**config.mk**
```make
export PLATFORM = ihp-sg13g2
export DESIGN_NAME = memory_layer
export DESIGN_NICKNAME = d
export VERILOG_FILES = /design/src/rtl/memory_layer.sv
export SDC_FILE = /design/constraint.sdc
export NUM_CORES = 1
export LEC_CHECK = 0
export BUFFER_PORTS_ARGS = -buffer_cell sg13g2_buf_2
export CAP_MARGIN = 20
export CORE_MARGIN = 17
export CORE_UTILIZATION = 55
export DETAILED_ROUTE_END_ITERATION = 10
export PLACE_DENSITY = 0.74
export SETUP_SLACK_MARGIN = 0.5
export SYNTH_ARGS = -nofsm -noshare
export SYNTH_HDL_FRONTEND = slang
export SYNTH_SLANG_ARGS = --single-unit
```
**constraint.sdc**
```tcl
create_clock -name clk -period 4.4 [get_ports clk]
set_clock_uncertainty 0.1 [all_clocks]
set_input_delay 0.22 -clock clk [delete_from_list [all_inputs] [get_ports clk]]
set_output_delay 0.22 -clock clk [all_outputs]
set_load 0.01 [all_outputs]
```
**src/rtl/memory_layer.sv**
```systemverilog
// memory_layer: learns (vector, class) pairs into a small node memory.
// Each accepted pair is compared against every stored node in one cycle;
// a match bumps that node's saturating hit counter, otherwise the pair is
// appended while space remains. Pairs with a zero vector or zero class are
// discarded. learning_done freezes the memory until the next reset.
module memory_layer #(
  parameter int unsigned VECTOR_LEN = 4,
  parameter int unsigned MAX_NODES  = 16
) (
  input  logic                               clk,
  input  logic [VECTOR_LEN*8-1:0]            x,
  input  logic [31:0]                        c,
  input  logic                               reset,
  input  logic                               learning_done,
  input  logic                               learning_recall,
  output logic                               ready_wait,
  output logic [$clog2(MAX_NODES+1)-1:0]     node_count,
  output logic                               mem_full
);

  localparam int unsigned VEC_W = VECTOR_LEN * 8;
  localparam int unsigned CNT_W = $clog2(MAX_NODES + 1);
  localparam int unsigned IDX_W = (MAX_NODES > 1) ? $clog2(MAX_NODES) : 1;

  localparam logic LEARNING = 1'b0;
  localparam logic READY    = 1'b1;
  localparam logic IDLE     = 1'b0;

  typedef enum logic [1:0] {
    READY_S,
    UPDATE_S,
    DONE_S
  } state_e;

  state_e state_q, state_d;

  // Node storage, readable hierarchically by the recall block.
  logic [VEC_W-1:0] node_mem  [MAX_NODES];
  logic [31:0]      class_mem [MAX_NODES];
  logic [7:0]       hit_cnt   [MAX_NODES];
  logic [MAX_NODES-1:0] valid_q;

  logic [VEC_W-1:0] x_q;
  logic [31:0]      c_q;
  logic [CNT_W-1:0] node_count_q;
  logic             mem_full_q;

  logic             load;
  logic             discard;
  logic             hit_found;
  logic [IDX_W-1:0] hit_idx;
  logic [IDX_W-1:0] wr_idx;
  logic [CNT_W-1:0] cnt_inc;
  logic             do_hit;
  logic             do_new;

  assign node_count = node_count_q;
  assign mem_full   = mem_full_q;
  assign discard    = (x_q == '0) || (c_q == '0);
  assign wr_idx     = node_count_q[IDX_W-1:0];
  assign cnt_inc    = node_count_q + 1'b1;
  assign do_hit     = (state_q == UPDATE_S) && !discard && hit_found;
  assign do_new     = (state_q == UPDATE_S) && !discard && !hit_found && !mem_full_q;

  // Parallel compare of the registered pair against every valid node.
  always_comb begin
    hit_found = 1'b0;
    hit_idx   = '0;
    for (int unsigned i = 0; i < MAX_NODES; i++) begin
      if (!hit_found && valid_q[i] && (node_mem[i] == x_q) && (class_mem[i] == c_q)) begin
        hit_found = 1'b1;
        hit_idx   = IDX_W'(i);
      end
    end
  end

  // Next-state and handshake decode.
  always_comb begin
    state_d    = state_q;
    load       = 1'b0;
    ready_wait = IDLE;
    case (state_q)
      READY_S: begin
        ready_wait = READY;
        if (learning_done) begin
          state_d = DONE_S;
        end else if (learning_recall == LEARNING) begin
          state_d = UPDATE_S;
          load    = 1'b1;
        end
      end
      UPDATE_S: state_d = READY_S;
      DONE_S:   state_d = DONE_S;
      default:  state_d = READY_S;
    endcase
  end

  // State, counters, valid flags and hit counters (reset has priority).
  always_ff @(posedge clk) begin
    if (reset) begin
      state_q      <= READY_S;
      node_count_q <= '0;
      mem_full_q   <= 1'b0;
      valid_q      <= '0;
      for (int unsigned i = 0; i < MAX_NODES; i++) begin
        hit_cnt[i] <= '0;
      end
    end else begin
      state_q <= state_d;
      if (do_hit && (hit_cnt[hit_idx] != 8'hFF)) begin
        hit_cnt[hit_idx] <= hit_cnt[hit_idx] + 8'd1;
      end
      if (do_new) begin
        hit_cnt[wr_idx] <= 8'd1;
        valid_q[wr_idx] <= 1'b1;
        node_count_q    <= cnt_inc;
        mem_full_q      <= (cnt_inc == CNT_W'(MAX_NODES));
      end
    end
  end

  // Input capture and node payload writes; payload needs no reset because
  // valid_q gates every compare.
  always_ff @(posedge clk) begin
    if (!reset) begin
      if (load) begin
        x_q <= x;
        c_q <= c;
      end
      if (do_new) begin
        node_mem[wr_idx]  <= x_q;
        class_mem[wr_idx] <= c_q;
      end
    end
  end

endmodule

```
==> load_flow_metrics.sql, run 1 <==
INSERT INTO impl_metrics (metric_group, metric, value, unit) VALUES
('setup_path', 'critical-path-slowest-cell', 'dfrbpq_1', ''),
('yosys', 'ys_top_cells_by_area', 'dfrbpq_1 51%, mux2_1 18%, buf_16 4.4%, buf_8 4.2%, xnor2_1 4.1%', ''),
('run_status', 'violations_in_the_final_reports', 'max-fanout violations', ''),
('timing', 'drv_fanout', '2', ''),
('timing', 'rsz_0062_raised_after_global_routing', 'false', ''),
('placed_design', 'gp_congestion', '0.563', ''),
('setup_path', 'worst_path_largest_cell_delay', '520', 'ps'),
('clocking', 'cts_made_buffers', '188', ''),
('job', 'max_cap_viol_count', '0', ''),
('setup_path', 'reg2reg_setup_slack', '710', 'ps'),
('grt', 'vias_in_the_first_global_route', '41000', ''),
('timing', 'worst_slack', '714', 'ps'),
('routing', 'drc', '0', ''),
('final_layout', 'flow.area_growth_from_synthesis', '13.8', '%'),
('pwr', 'total_leakage_power', '5210', 'nW'),
('min_path', 'hold_class', 'reg -> reg', ''),
('setup_path', 'worstPathCellList', 'buf_2 > buf_2 > a221oi_1 > nand4_1 > nor4_1 > and4_1 > nor4_2 > nand2_2 > buf_1 > nor4_2 > buf_1 > buf_1 > mux2_1', ''),
('floorplan', 'tapcell.inserted', '0', ''),
('routing', 'avgRoutedWirePerCell', '43.5', 'µm'),
('timing', 'fin_tns_setup', '0', 'ps'),
('setup_path', 'critPathCaptureType', 'flip-flop', ''),
('final_layout', 'finish.net_count', '6421', ''),
('yosys', 'synth.ff_latch_count', '1112', ''),
('routing', 'detailed_router_s_first_iteration_violation_count', '3582', ''),
('pwr', 'power_per_cell_area', '243', 'nW/µm²'),
('yosys', 'post-synth-top-count-cell', 'dfrbpq_1', ''),
('clocking', 'root_buffer', 'buf_16', ''),
('min_path', 'number_of_cells_on_the_worst_hold_path', '2', ''),
('grt', 'groute.usage.overall', '0.156', ''),
('setup_path', 'timing.critical_path.from_type', 'flip-flop', ''),
('routing', 'vias_per_cell', '6.59', ''),
('timing', 'slew_headroom', '0.732', ''),
('grt', 'wire_length_of_the_first_global_routing_pass', '378000', 'µm'),
('grt', 'grt_antenna_before_repair', '4', ''),
('routing', 'vias_after_detailed_routing', '42000', ''),
('yosys', 'yosys.cell_types.count', '38', ''),
('grt', 'global_route.overflow_total', '0', ''),
('timing', 'setup-violations-final', '0', ''),
('routing', 'metal4_wirelength', '23400', 'µm'),
('yosys', 'yosys.area.top_type', 'dfrbpq_1', ''),
('clocking', 'worst_setup_hold_path_clk_slew', '20', 'ps'),
('yosys', 'mappedNetlistArea', '106000', 'µm²'),
('pwr', 'total_power', '29.3', 'mW'),
('routing', 'metal3_length', '127000', 'µm'),
('floorplan', 'ios', '75', ''),
('min_path', 'hold-path-endpoint', 'valid_q[2]', ''),
('clocking', 'tritoncts', 'done', ''),
('floorplan', 'die-area', '224000', 'µm²'),
('placed_design', 'io_buffer_count', '74', ''),
('clocking', 'cts.htree.levels', '5', ''),
('setup_path', 'timing.rr.end', 'class_mem[3][20]', ''),
('floorplan', 'floorplan.die.width', '473', 'µm'),
('placed_design', 'dp_worst_setup_slack', '504', 'ps'),
('setup_path', 'critical_path_peak_fanout', '8', ''),
('setup_path', 'worst-r2r-cell-count', '13', ''),
('routing', 'detailedRoute.firstPassIterationCount', '5', ''),
('routing', 'antenna_nets_post_route', '0', ''),
('yosys', 'synth_commonest_cells', '1,112 x dfrbpq_1, 1,036 x mux2_1, 299 x xnor2_1', ''),
('setup_path', 'crit_required', '4600', 'ps'),
('yosys', 'synth.top_cell.area_share', '0.513', ''),
('routing', 'metal2Wirelength', '125000', 'µm'),
('setup_path', 'cp_common_cell', 'buf_1', ''),
('run_status', 'run_status', 'finished, violations left', ''),
('floorplan', 'die-height', '473', 'µm'),
('timing', 'final.min_clock_period', '3690', 'ps'),
('yosys', 'postSynthCellCount', '4644', ''),
('final_layout', 'finish.cell_count_without_fillers', '6367', ''),
('yosys', 'postSynth.topFlopCell', 'dfrbpq_1', ''),
('placed_design', 'dp_hpwl', '212000', 'µm'),
('timing', 'maxSlewViolCount', '0', ''),
('clocking', 'ctsLongestPathBuffers', '4', '');
flip-flops by register name, summed over array words and instances (netlist names):
name,flops
x_q,32
mem_full,1
state_q,2
class_mem,512
node_mem,512
node_count,5
c_q,32
valid_q,16
logic make-up (layout without fill, tap and decap cells):
logic type / Yosys count / in the layout / share of synthesized area
other: 1 / 1117 / 0.0000684
xor gates and xnor gates: 566 / 566 / 0.0774
AOI/OAI and AO/OA: 440 / 440 / 0.0446
buffers and inverters: 721 / 1328 / 0.114
muxes: 1036 / 1036 / 0.177
DFF: 1112 / 1112 / 0.513
and+or+nand+nor: 768 / 768 / 0.0740
layout by cell type, fill, tap and decap left out, drive strengths merged:
cell	instances
xnor2	299
and2	9
dlygate4sd3	67
or4	11
nor2	24
nand2	62
o21ai	129
a21oi	12
dfrbpq	1112
mux2	1036
nor4	150
or2	3
a221oi	57
nand2b	189
nand4	183
inv	309
tiehi	1112
nand3	15
or3	3
buf	952
xor2	267
and4	23
nand3b	3
nor2b	78
and3	2
a22oi	241
a21o	1
antennanp	5
nor3	13
where the power goes:
part           switching [mW]  internal (mW)  total, mW
logic                    3.10           1.45       4.56
clock network            3.29           6.58       9.87
registers               0.613           14.3       14.9
worst max path at each step:
stage,startpoint,endpoint,depth (start not counted)
5_1_grt,x_q[22],node_mem[5][13],14
2_1_floorplan,c_q[17],class_mem[5][0],15
4_1_cts,c_q[20],class_mem[10][19],13
6_report,c_q[26],class_mem[3][20],13
3_3_place_gp,c_q[16],class_mem[11][18],13
3_5_place_dp,c_q[20],class_mem[11][18],13
stage by stage:
stage | hold WS, ps | instance area [µm²]
after global placement | 187 | 110000
after detailed placement | 190 | 110000
after floorplan | 170 | 114000
final | 198 | 121000
after global routing | 4.04 | 121000
after CTS | 69.9 | 120000
per-layer routing:
metal,track usage,part of all wire
Metal2,0.350,0.45
Metal5,0.00268,0.0074
Metal3,0.261,0.46
Metal4,0.0199,0.085
timing repair:
item	in CTS	in global routing
pin swaps	0	11
hold buffers	66	1
setup buffers	0	28
cloned	0	0
endpoints found under the setup margin	16	552
gates resized for setup	2	14
endpoints found under the hold margin	68	1
critical path, delay by kind of cell (launching register included):
family          cells  cell delay (ps)
buf+inv             5             1390
simple gates        6             1180
compound gates      1              110
flops               1              520
mux                 1              220
area by class of cell:
cell class	instances	area, µm²
fill	8783	69800
sequential	1112	54500
multi-input combinational	2810	39700
clock buffer	199	9030
tie	1112	8070
timing repair buffer	820	7660
inverter	309	1910
antenna	5	27.2
Power figures use the tool's default switching activity.
==> run 2: changes to the inputs <==
- PLACE_DENSITY: 0.74 -> 0.77
- clock period: 4.4 -> 3.2 ns (I/O delays scaled with it)
==> load_flow_metrics.sql, run 2 (same netlist as run 1, synthesis figures left out) <==
INSERT INTO impl_metrics (metric_group, metric, value, unit) VALUES
('setup_path', 'worst-r2r-cell-count', '17', ''),
('setup_path', 'critical_path_peak_fanout', '8', ''),
('routing', 'avgRoutedWirePerCell', '46.5', 'µm'),
('floorplan', 'coreArea', '191000', 'µm²'),
('pwr', 'total_power', '42.0', 'mW'),
('floorplan', 'num_rows', '115', ''),
('clocking', 'root_buffer', 'buf_16', ''),
('final_layout', 'fillers', '7036', ''),
('clocking', 'ctsLongestPathBuffers', '4', ''),
('run_status', 'run_status', 'finished, violations left', ''),
('final_layout', 'finish.net_count', '6756', ''),
('clocking', 'cts_made_buffers', '188', ''),
('routing', 'vias_after_detailed_routing', '46100', ''),
('floorplan', 'die-area', '224000', 'µm²'),
('pwr', 'comb_power_share', '0.194', ''),
('placed_design', 'placed_cells_incl_taps', '6242', ''),
('routing', 'detailedRoute.firstPassIterationCount', '7', ''),
('pwr', 'max_ir_drop_vdd', '26.2', 'mV'),
('min_path', 'number_of_cells_on_the_worst_hold_path', '4', ''),
('grt', 'global_route.overflow_total', '0', ''),
('final_layout', 'drive_above_1_share', '0.168', ''),
('final_layout', 'flow.area_growth_from_synthesis', '27.2', '%'),
('clocking', 'tritoncts', 'done', ''),
('routing', 'vias_per_cell', '6.89', ''),
('placed_design', 'gp_congestion', '0.559', ''),
('final_layout', 'post-route-cell-area', '135000', 'µm²'),
('routing', 'detailed_router_s_first_iteration_violation_count', '4671', ''),
('pwr', 'intPower', '31.7', 'mW'),
('setup_path', 'critPathCaptureType', 'flip-flop', ''),
('floorplan', 'starting_density', '0.557', ''),
('run_status', 'violations_in_the_final_reports', 'max-fanout violations', ''),
('timing', 'timing_hold_violations_final', '0', ''),
('floorplan', 'die-height', '473', 'µm'),
('routing', 'metal3_length', '132000', 'µm'),
('clocking', 'worst_setup_hold_path_clk_slew', '30', 'ps'),
('clocking', 'cts.sink_count', '1112', ''),
('timing', 'maxSlewViolCount', '0', ''),
('grt', 'vias_in_the_first_global_route', '43100', ''),
('routing', 'drc', '0', ''),
('pwr', 'switching_power_share_of_the_total', '0.245', ''),
('routing', 'metal4_wirelength', '41300', 'µm'),
('timing', 'period_share', '0.881', ''),
('final_layout', 'reg_top3', 'class_mem (512), node_mem (512)', ''),
('final_layout', 'end_of_flow_core_utilization', '0.708', ''),
('timing', 'fin_tns_setup', '0', 'ps'),
('clocking', 'insertion_delay', '430', 'ps'),
('grt', 'groute.usage.overall', '0.165', ''),
('placed_design', 'io_buffer_count', '74', ''),
('timing', 'final.min_clock_period', '2820', 'ps'),
('timing', 'drv_fanout', '1', ''),
('pwr', 'total_leakage_power', '4900', 'nW'),
('final_layout', 'mostFrequentLayoutCell', 'tiehi', ''),
('routing', 'metal2Wirelength', '135000', 'µm'),
('job', 'max_cap_viol_count', '0', ''),
('setup_path', 'crit_required', '3400', 'ps'),
('grt', 'grt_antenna_before_repair', '1', ''),
('placed_design', 'dp_hpwl', '215000', 'µm'),
('timing', 'rsz_0062_raised_after_global_routing', 'true', ''),
('pwr', 'switching_power', '10.3', 'mW'),
('pwr', 'power_per_cell_area', '311', 'nW/µm²'),
('grt', 'wire_length_of_the_first_global_routing_pass', '400000', 'µm'),
('setup_path', 'timing.critical_path.arrival', '3020', 'ps'),
('pwr', 'seq_power_share', '0.481', ''),
('timing', 'worst-slew-pin-transition', '769', 'ps'),
('timing', 'fmax', '355', 'MHz'),
('setup_path', 'critPathKind', 'reg -> reg', ''),
('routing', 'totalWireLength', '312000', 'µm'),
('clocking', 'cts.htree.levels', '5', ''),
('routing', 'routed.top_layer', 'Metal5', ''),
('floorplan', 'floorplan.die.width', '473', 'µm'),
('floorplan', 'ios', '75', ''),
('min_path', 'hold_class', 'in -> reg', ''),
('grt', 'grt_max_degree', '17', ''),
('placed_design', 'place_area', '115000', 'µm²'),
('final_layout', 'finish.cell_count_without_fillers', '6697', ''),
('pwr', 'pwr-share-clk', '0.325', ''),
('setup_path', 'timing.critical_path.from_type', 'flip-flop', ''),
('routing', 'antenna_nets_post_route', '0', ''),
('timing', 'setup-violations-final', '0', ''),
('final_layout', 'count_of_antenna_diodes_in_the_layout', '0', ''),
('timing', 'slew_headroom', '0.693', ''),
('floorplan', 'tapcell.inserted', '0', ''),
('final_layout', 'mostFrequentLayoutCells', '1,112 x tiehi, 1,056 x dfrbpq_1, 1,036 x mux2_1, 403 x buf_16, 364 x buf_1', '');
-- run 2: changes by cell type in the layout (fill, tap and decap cells not counted), sizes merged --
cell	delta
antennanp	-5
dlygate4sd3	+1
buf	+334
-- run 2: cell type report --
type / instances / area [µm²] / share of cell area
Clock buffer: 199 / 9030 / 0.0669
Timing Repair Buffer: 1155 / 21200 / 0.157
Multi-Input combinational cell: 2810 / 40200 / 0.298
Tie cell: 1112 / 8070 / 0.0598
Inverter: 309 / 1930 / 0.0143
Sequential cell: 1112 / 54600 / 0.404
-- run 2: power by group through the flow --
stage / Clock, mW / Sequential, mW / Combinational (mW)
2_1_floorplan: 0 / 20.0 / 4.51
3_3_place_gp: 0 / 20.3 / 6.72
3_5_place_dp: 0 / 20.3 / 6.79
4_1_cts: 13.4 / 20.1 / 7.51
5_1_grt: 14.0 / 20.2 / 8.42
6_report: 13.7 / 20.2 / 8.16
-- run 2: worst max-delay path: stages (launching register included) --
cell and delay [ps]:
dfrbpq_2 210, buf_8 130, buf_2 140, buf_4 150
nand2b_1 90, nand4_1 170, nor4_2 210, nand4_1 310
nor4_2 240, nor4_2 100, nand2_2 80, buf_8 110
buf_1 100, nor4_2 70, buf_4 130, buf_16 100
buf_16 80, mux2_1 150
-- run 2: through the flow --
stage | setup slack [ps] | hold slack (ps)
finish | 380 | 181
CTS | 499 | 78.4
global placement | -68.4 | 186
floorplan | 1170 | 156
global route | 293 | 92.4
detailed placement | -245 | 188
-- run 2: final timing paths --
kind / from / endpoint / slack [ps]
setup / recovery: c_q[27] / node_mem[9][25] / 380
hold / removal: c[23] / c_q[23] / 180
setup reg to reg: c_q[27] / node_mem[9][25] / 380
hold reg to reg: valid_q[3] / valid_q[3] / 210
-- run 2: repair_timing --
action,4_1_cts,5_1_grt
pin swaps,74,78
resized for setup,242,444
hold buffers,68,0
setup endpoints to repair,1046,1029
setup buffers,85,103
hold endpoints to repair,69,0
-- run 2: routing by layer --
metal   global-route usage  up-vias
Metal1                   -    20200
Metal2               0.371    22000
Metal3               0.266     3674
Metal4              0.0308      267
Metal5             0.00232        -
==> run 3: changes to the inputs <==
- CORE_UTILIZATION: 55 -> 48
- GPL_TIMING_DRIVEN: unset -> 0
- PLACE_DENSITY: 0.77 -> 0.68
==> load_flow_metrics.sql, run 3 (same netlist as run 1, synthesis figures left out) <==
INSERT INTO impl_metrics (metric_group, metric, value, unit) VALUES
('grt', 'vias_in_the_first_global_route', '44400', ''),
('setup_path', 'crit_required', '3420', 'ps'),
('placed_design', 'dp_hpwl', '340000', 'µm'),
('setup_path', 'critical_path_peak_fanout', '8', ''),
('grt', 'metal3_usage', '0.367', ''),
('setup_path', 'timing.critical_path.arrival', '4300', 'ps'),
('grt', 'groute.usage.overall', '0.227', ''),
('setup_path', 'critPathCaptureType', 'flip-flop', ''),
('clocking', 'insertion_delay', '440', 'ps'),
('timing', 'setup-violations-final', '714', ''),
('placed_design', 'placed_cells_incl_taps', '6195', ''),
('timing', 'fmax', '245', 'MHz'),
('min_path', 'hold_path.startpoint', 'reset', ''),
('timing', 'drv_fanout', '4', ''),
('floorplan', 'die-area', '254000', 'µm²'),
('final_layout', 'finish.net_count', '6713', ''),
('pwr', 'intPower', '32.6', 'mW'),
('floorplan', 'floorplan.die.width', '504', 'µm'),
('floorplan', 'num_rows', '123', ''),
('final_layout', 'flow.area_growth_from_synthesis', '30.2', '%'),
('setup_path', 'worst-r2r-cell-count', '38', ''),
('timing', 'final.min_clock_period', '4080', 'ps'),
('clocking', 'worst_setup_hold_path_clk_slew', '20', 'ps'),
('floorplan', 'ios', '75', ''),
('setup_path', 'cp_common_cell', 'buf_1', ''),
('final_layout', 'reg_top3', 'class_mem (512), node_mem (512)', ''),
('min_path', 'hold_class', 'in -> reg', ''),
('timing', 'period_share', '1.28', ''),
('pwr', 'pwr-share-clk', '0.299', ''),
('setup_path', 'timing.rr.start', 'x_q[12]', ''),
('timing', 'timing_hold_violations_final', '0', ''),
('clocking', 'cts_made_buffers', '188', ''),
('routing', 'detailed_router_s_first_iteration_violation_count', '7683', ''),
('setup_path', 'worst_path_largest_cell_delay', '440', 'ps'),
('routing', 'vias_per_cell', '7.53', ''),
('timing', 'worst_slack', '-885', 'ps'),
('final_layout', 'mostFrequentLayoutCells', '1,112 x tiehi, 1,105 x dfrbpq_1, 1,036 x mux2_1, 478 x buf_16, 299 x xnor2_1', ''),
('final_layout', 'fillers', '9779', ''),
('pwr', 'switching_power', '13.6', 'mW'),
('floorplan', 'coreArea', '218000', 'µm²'),
('setup_path', 'timing.rr.end', 'node_count[4]', ''),
('setup_path', 'reg2reg_setup_slack', '-880', 'ps'),
('final_layout', 'drive_above_1_share', '0.163', ''),
('routing', 'antenna_nets_post_route', '0', ''),
('routing', 'totalWireLength', '466000', 'µm'),
('clocking', 'root_buffer', 'buf_16', ''),
('clocking', 'tritoncts', 'done', ''),
('floorplan', 'starting_density', '0.486', ''),
('final_layout', 'end_of_flow_core_utilization', '0.633', ''),
('routing', 'vias_after_detailed_routing', '50200', ''),
('pwr', 'power_per_cell_area', '334', 'nW/µm²'),
('timing', 'rsz_0062_raised_after_global_routing', 'true', ''),
('pwr', 'switching_power_share_of_the_total', '0.294', ''),
('setup_path', 'critical-path-slowest-cell', 'nor4_2', ''),
('run_status', 'violations_in_the_final_reports', 'max-fanout violations, negative setup slack', ''),
('pwr', 'seq_power_share', '0.432', ''),
('placed_design', 'io_buffer_count', '73', ''),
('timing', 'maxSlewViolCount', '0', ''),
('min_path', 'number_of_cells_on_the_worst_hold_path', '3', ''),
('grt', 'grt_most_used_layer', 'Metal2', ''),
('placed_design', 'gp_congestion', '0.602', ''),
('pwr', 'total_leakage_power', '6400', 'nW'),
('clocking', 'cts.htree.levels', '5', ''),
('clocking', 'cts.sink_count', '1112', ''),
('pwr', 'comb_power_share', '0.269', ''),
('pwr', 'max_ir_drop_vdd', '7.79', 'mV'),
('setup_path', 'timing.critical_path.from_type', 'flip-flop', ''),
('grt', 'grt_max_degree', '17', ''),
('floorplan', 'die-height', '504', 'µm'),
('grt', 'grt_util_metal4', '0.0921', ''),
('grt', 'wire_length_of_the_first_global_routing_pass', '570000', 'µm'),
('timing', 'slew_headroom', '0.666', ''),
('setup_path', 'critPathKind', 'reg -> reg', ''),
('timing', 'timing.hold.ws', '104', 'ps'),
('final_layout', 'finish.cell_count_without_fillers', '6666', ''),
('grt', 'global_route.overflow_total', '0', ''),
('routing', 'detailedRoute.firstPassIterationCount', '5', ''),
('timing', 'worst-slew-pin-transition', '837', 'ps'),
('min_path', 'hold-path-endpoint', 'node_count[4]', ''),
('grt', 'gr-usage-metal2', '0.443', ''),
('job', 'max_cap_viol_count', '0', ''),
('clocking', 'ctsLongestPathBuffers', '4', ''),
('floorplan', 'tapcell.inserted', '0', ''),
('routing', 'avgRoutedWirePerCell', '70.0', 'µm'),
('run_status', 'run_status', 'finished, violations left', ''),
('grt', 'grt_antenna_before_repair', '14', ''),
('routing', 'drc', '0', ''),
('final_layout', 'mostFrequentLayoutCell', 'tiehi', '');
-- run 3: cell count changes in the layout (fill, tap and decap cells not counted), moves of 6 or more --
cell / before / now
antennanp: 0 / 12
buf_1: 364 / 289
buf_16: 403 / 478
buf_2: 230 / 122
buf_4: 75 / 69
buf_8: 214 / 288
dfrbpq_1: 1056 / 1105
dfrbpq_2: 56 / 7
inv_4: 34 / 27
nor4_1: 82 / 103
nor4_2: 68 / 47
-- run 3: cell type report --
class / instances / area, µm² / area share
buffer: 412 / 11200 / 0.0808
sequential: 1112 / 54500 / 0.394
tie: 1112 / 8070 / 0.0584
clock buffer: 199 / 9030 / 0.0653
timing repair buffer: 700 / 13500 / 0.0980
inverter: 309 / 1940 / 0.0140
multi-input combinational: 2810 / 40000 / 0.289
antenna: 12 / 65.3 / 0.000472
-- run 3: worst max path at each step --
stage / startpoint / slack (ps) / end / cells after the start
2_1_floorplan: c_q[17] / 1170 / class_mem[5][4] / 15
3_3_place_gp: c_q[10] / -430 / class_mem[8][21] / 14
3_5_place_dp: x_q[31] / -3430 / node_mem[8][29] / 21
4_1_cts: c_q[25] / -600 / node_count[4] / 38
5_1_grt: x_q[22] / -990 / node_count[4] / 38
6_report: x_q[12] / -880 / node_count[4] / 38
-- run 3: timing repair --
action / in CTS / in global routing
pin swaps: 66 / 34
hold buffers: 65 / 0
resized for setup: 639 / 388
hold endpoints to repair: 65 / 0
setup endpoints to repair: 1051 / 1046
setup buffers: 91 / 104
-- run 3: through the flow --
stage | instance area, µm² | power (mW) | setup TNS [ps] | setup WS, ps
after floorplan | 114000 | 24.5 | 0 | 1170
after global placement | 115000 | 29.5 | -213480 | -430
final | 138000 | 46.2 | -67650 | -885
after detailed placement | 118000 | 30.6 | -2832340 | -3430
after global routing | 138000 | 46.2 | -123980 | -988
after CTS | 133000 | 44.8 | -109250 | -599
-- run 3: layer usage --
layer / vias up / wire length (µm) / share of wire
Metal1: 20100 / - / -
Metal2: 24100 / 166000 / 0.36
Metal3: 5193 / 203000 / 0.43
Metal4: 850 / 81200 / 0.17
Metal5: - / 16900 / 0.036
-- run 3: power by group through the flow --
stage          sequential (mW)  clock (mW)  combinational (mW)
2_1_floorplan             20.0           0                4.51
3_3_place_gp              20.0           0                9.48
3_5_place_dp              20.0           0                10.5
4_1_cts                   19.9        13.5                11.4
5_1_grt                   19.9        14.0                12.2
6_report                  19.9        13.8                12.4
-- run 3: worst max-delay path, delay by kind of cell, from the launching register on --
kind / cells / cell delay, ps
compound gates: 1 / 220
xor+xnor: 1 / 90
buf+inv: 31 / 2350
flops: 1 / 210
mux: 1 / 150
simple gates: 4 / 790
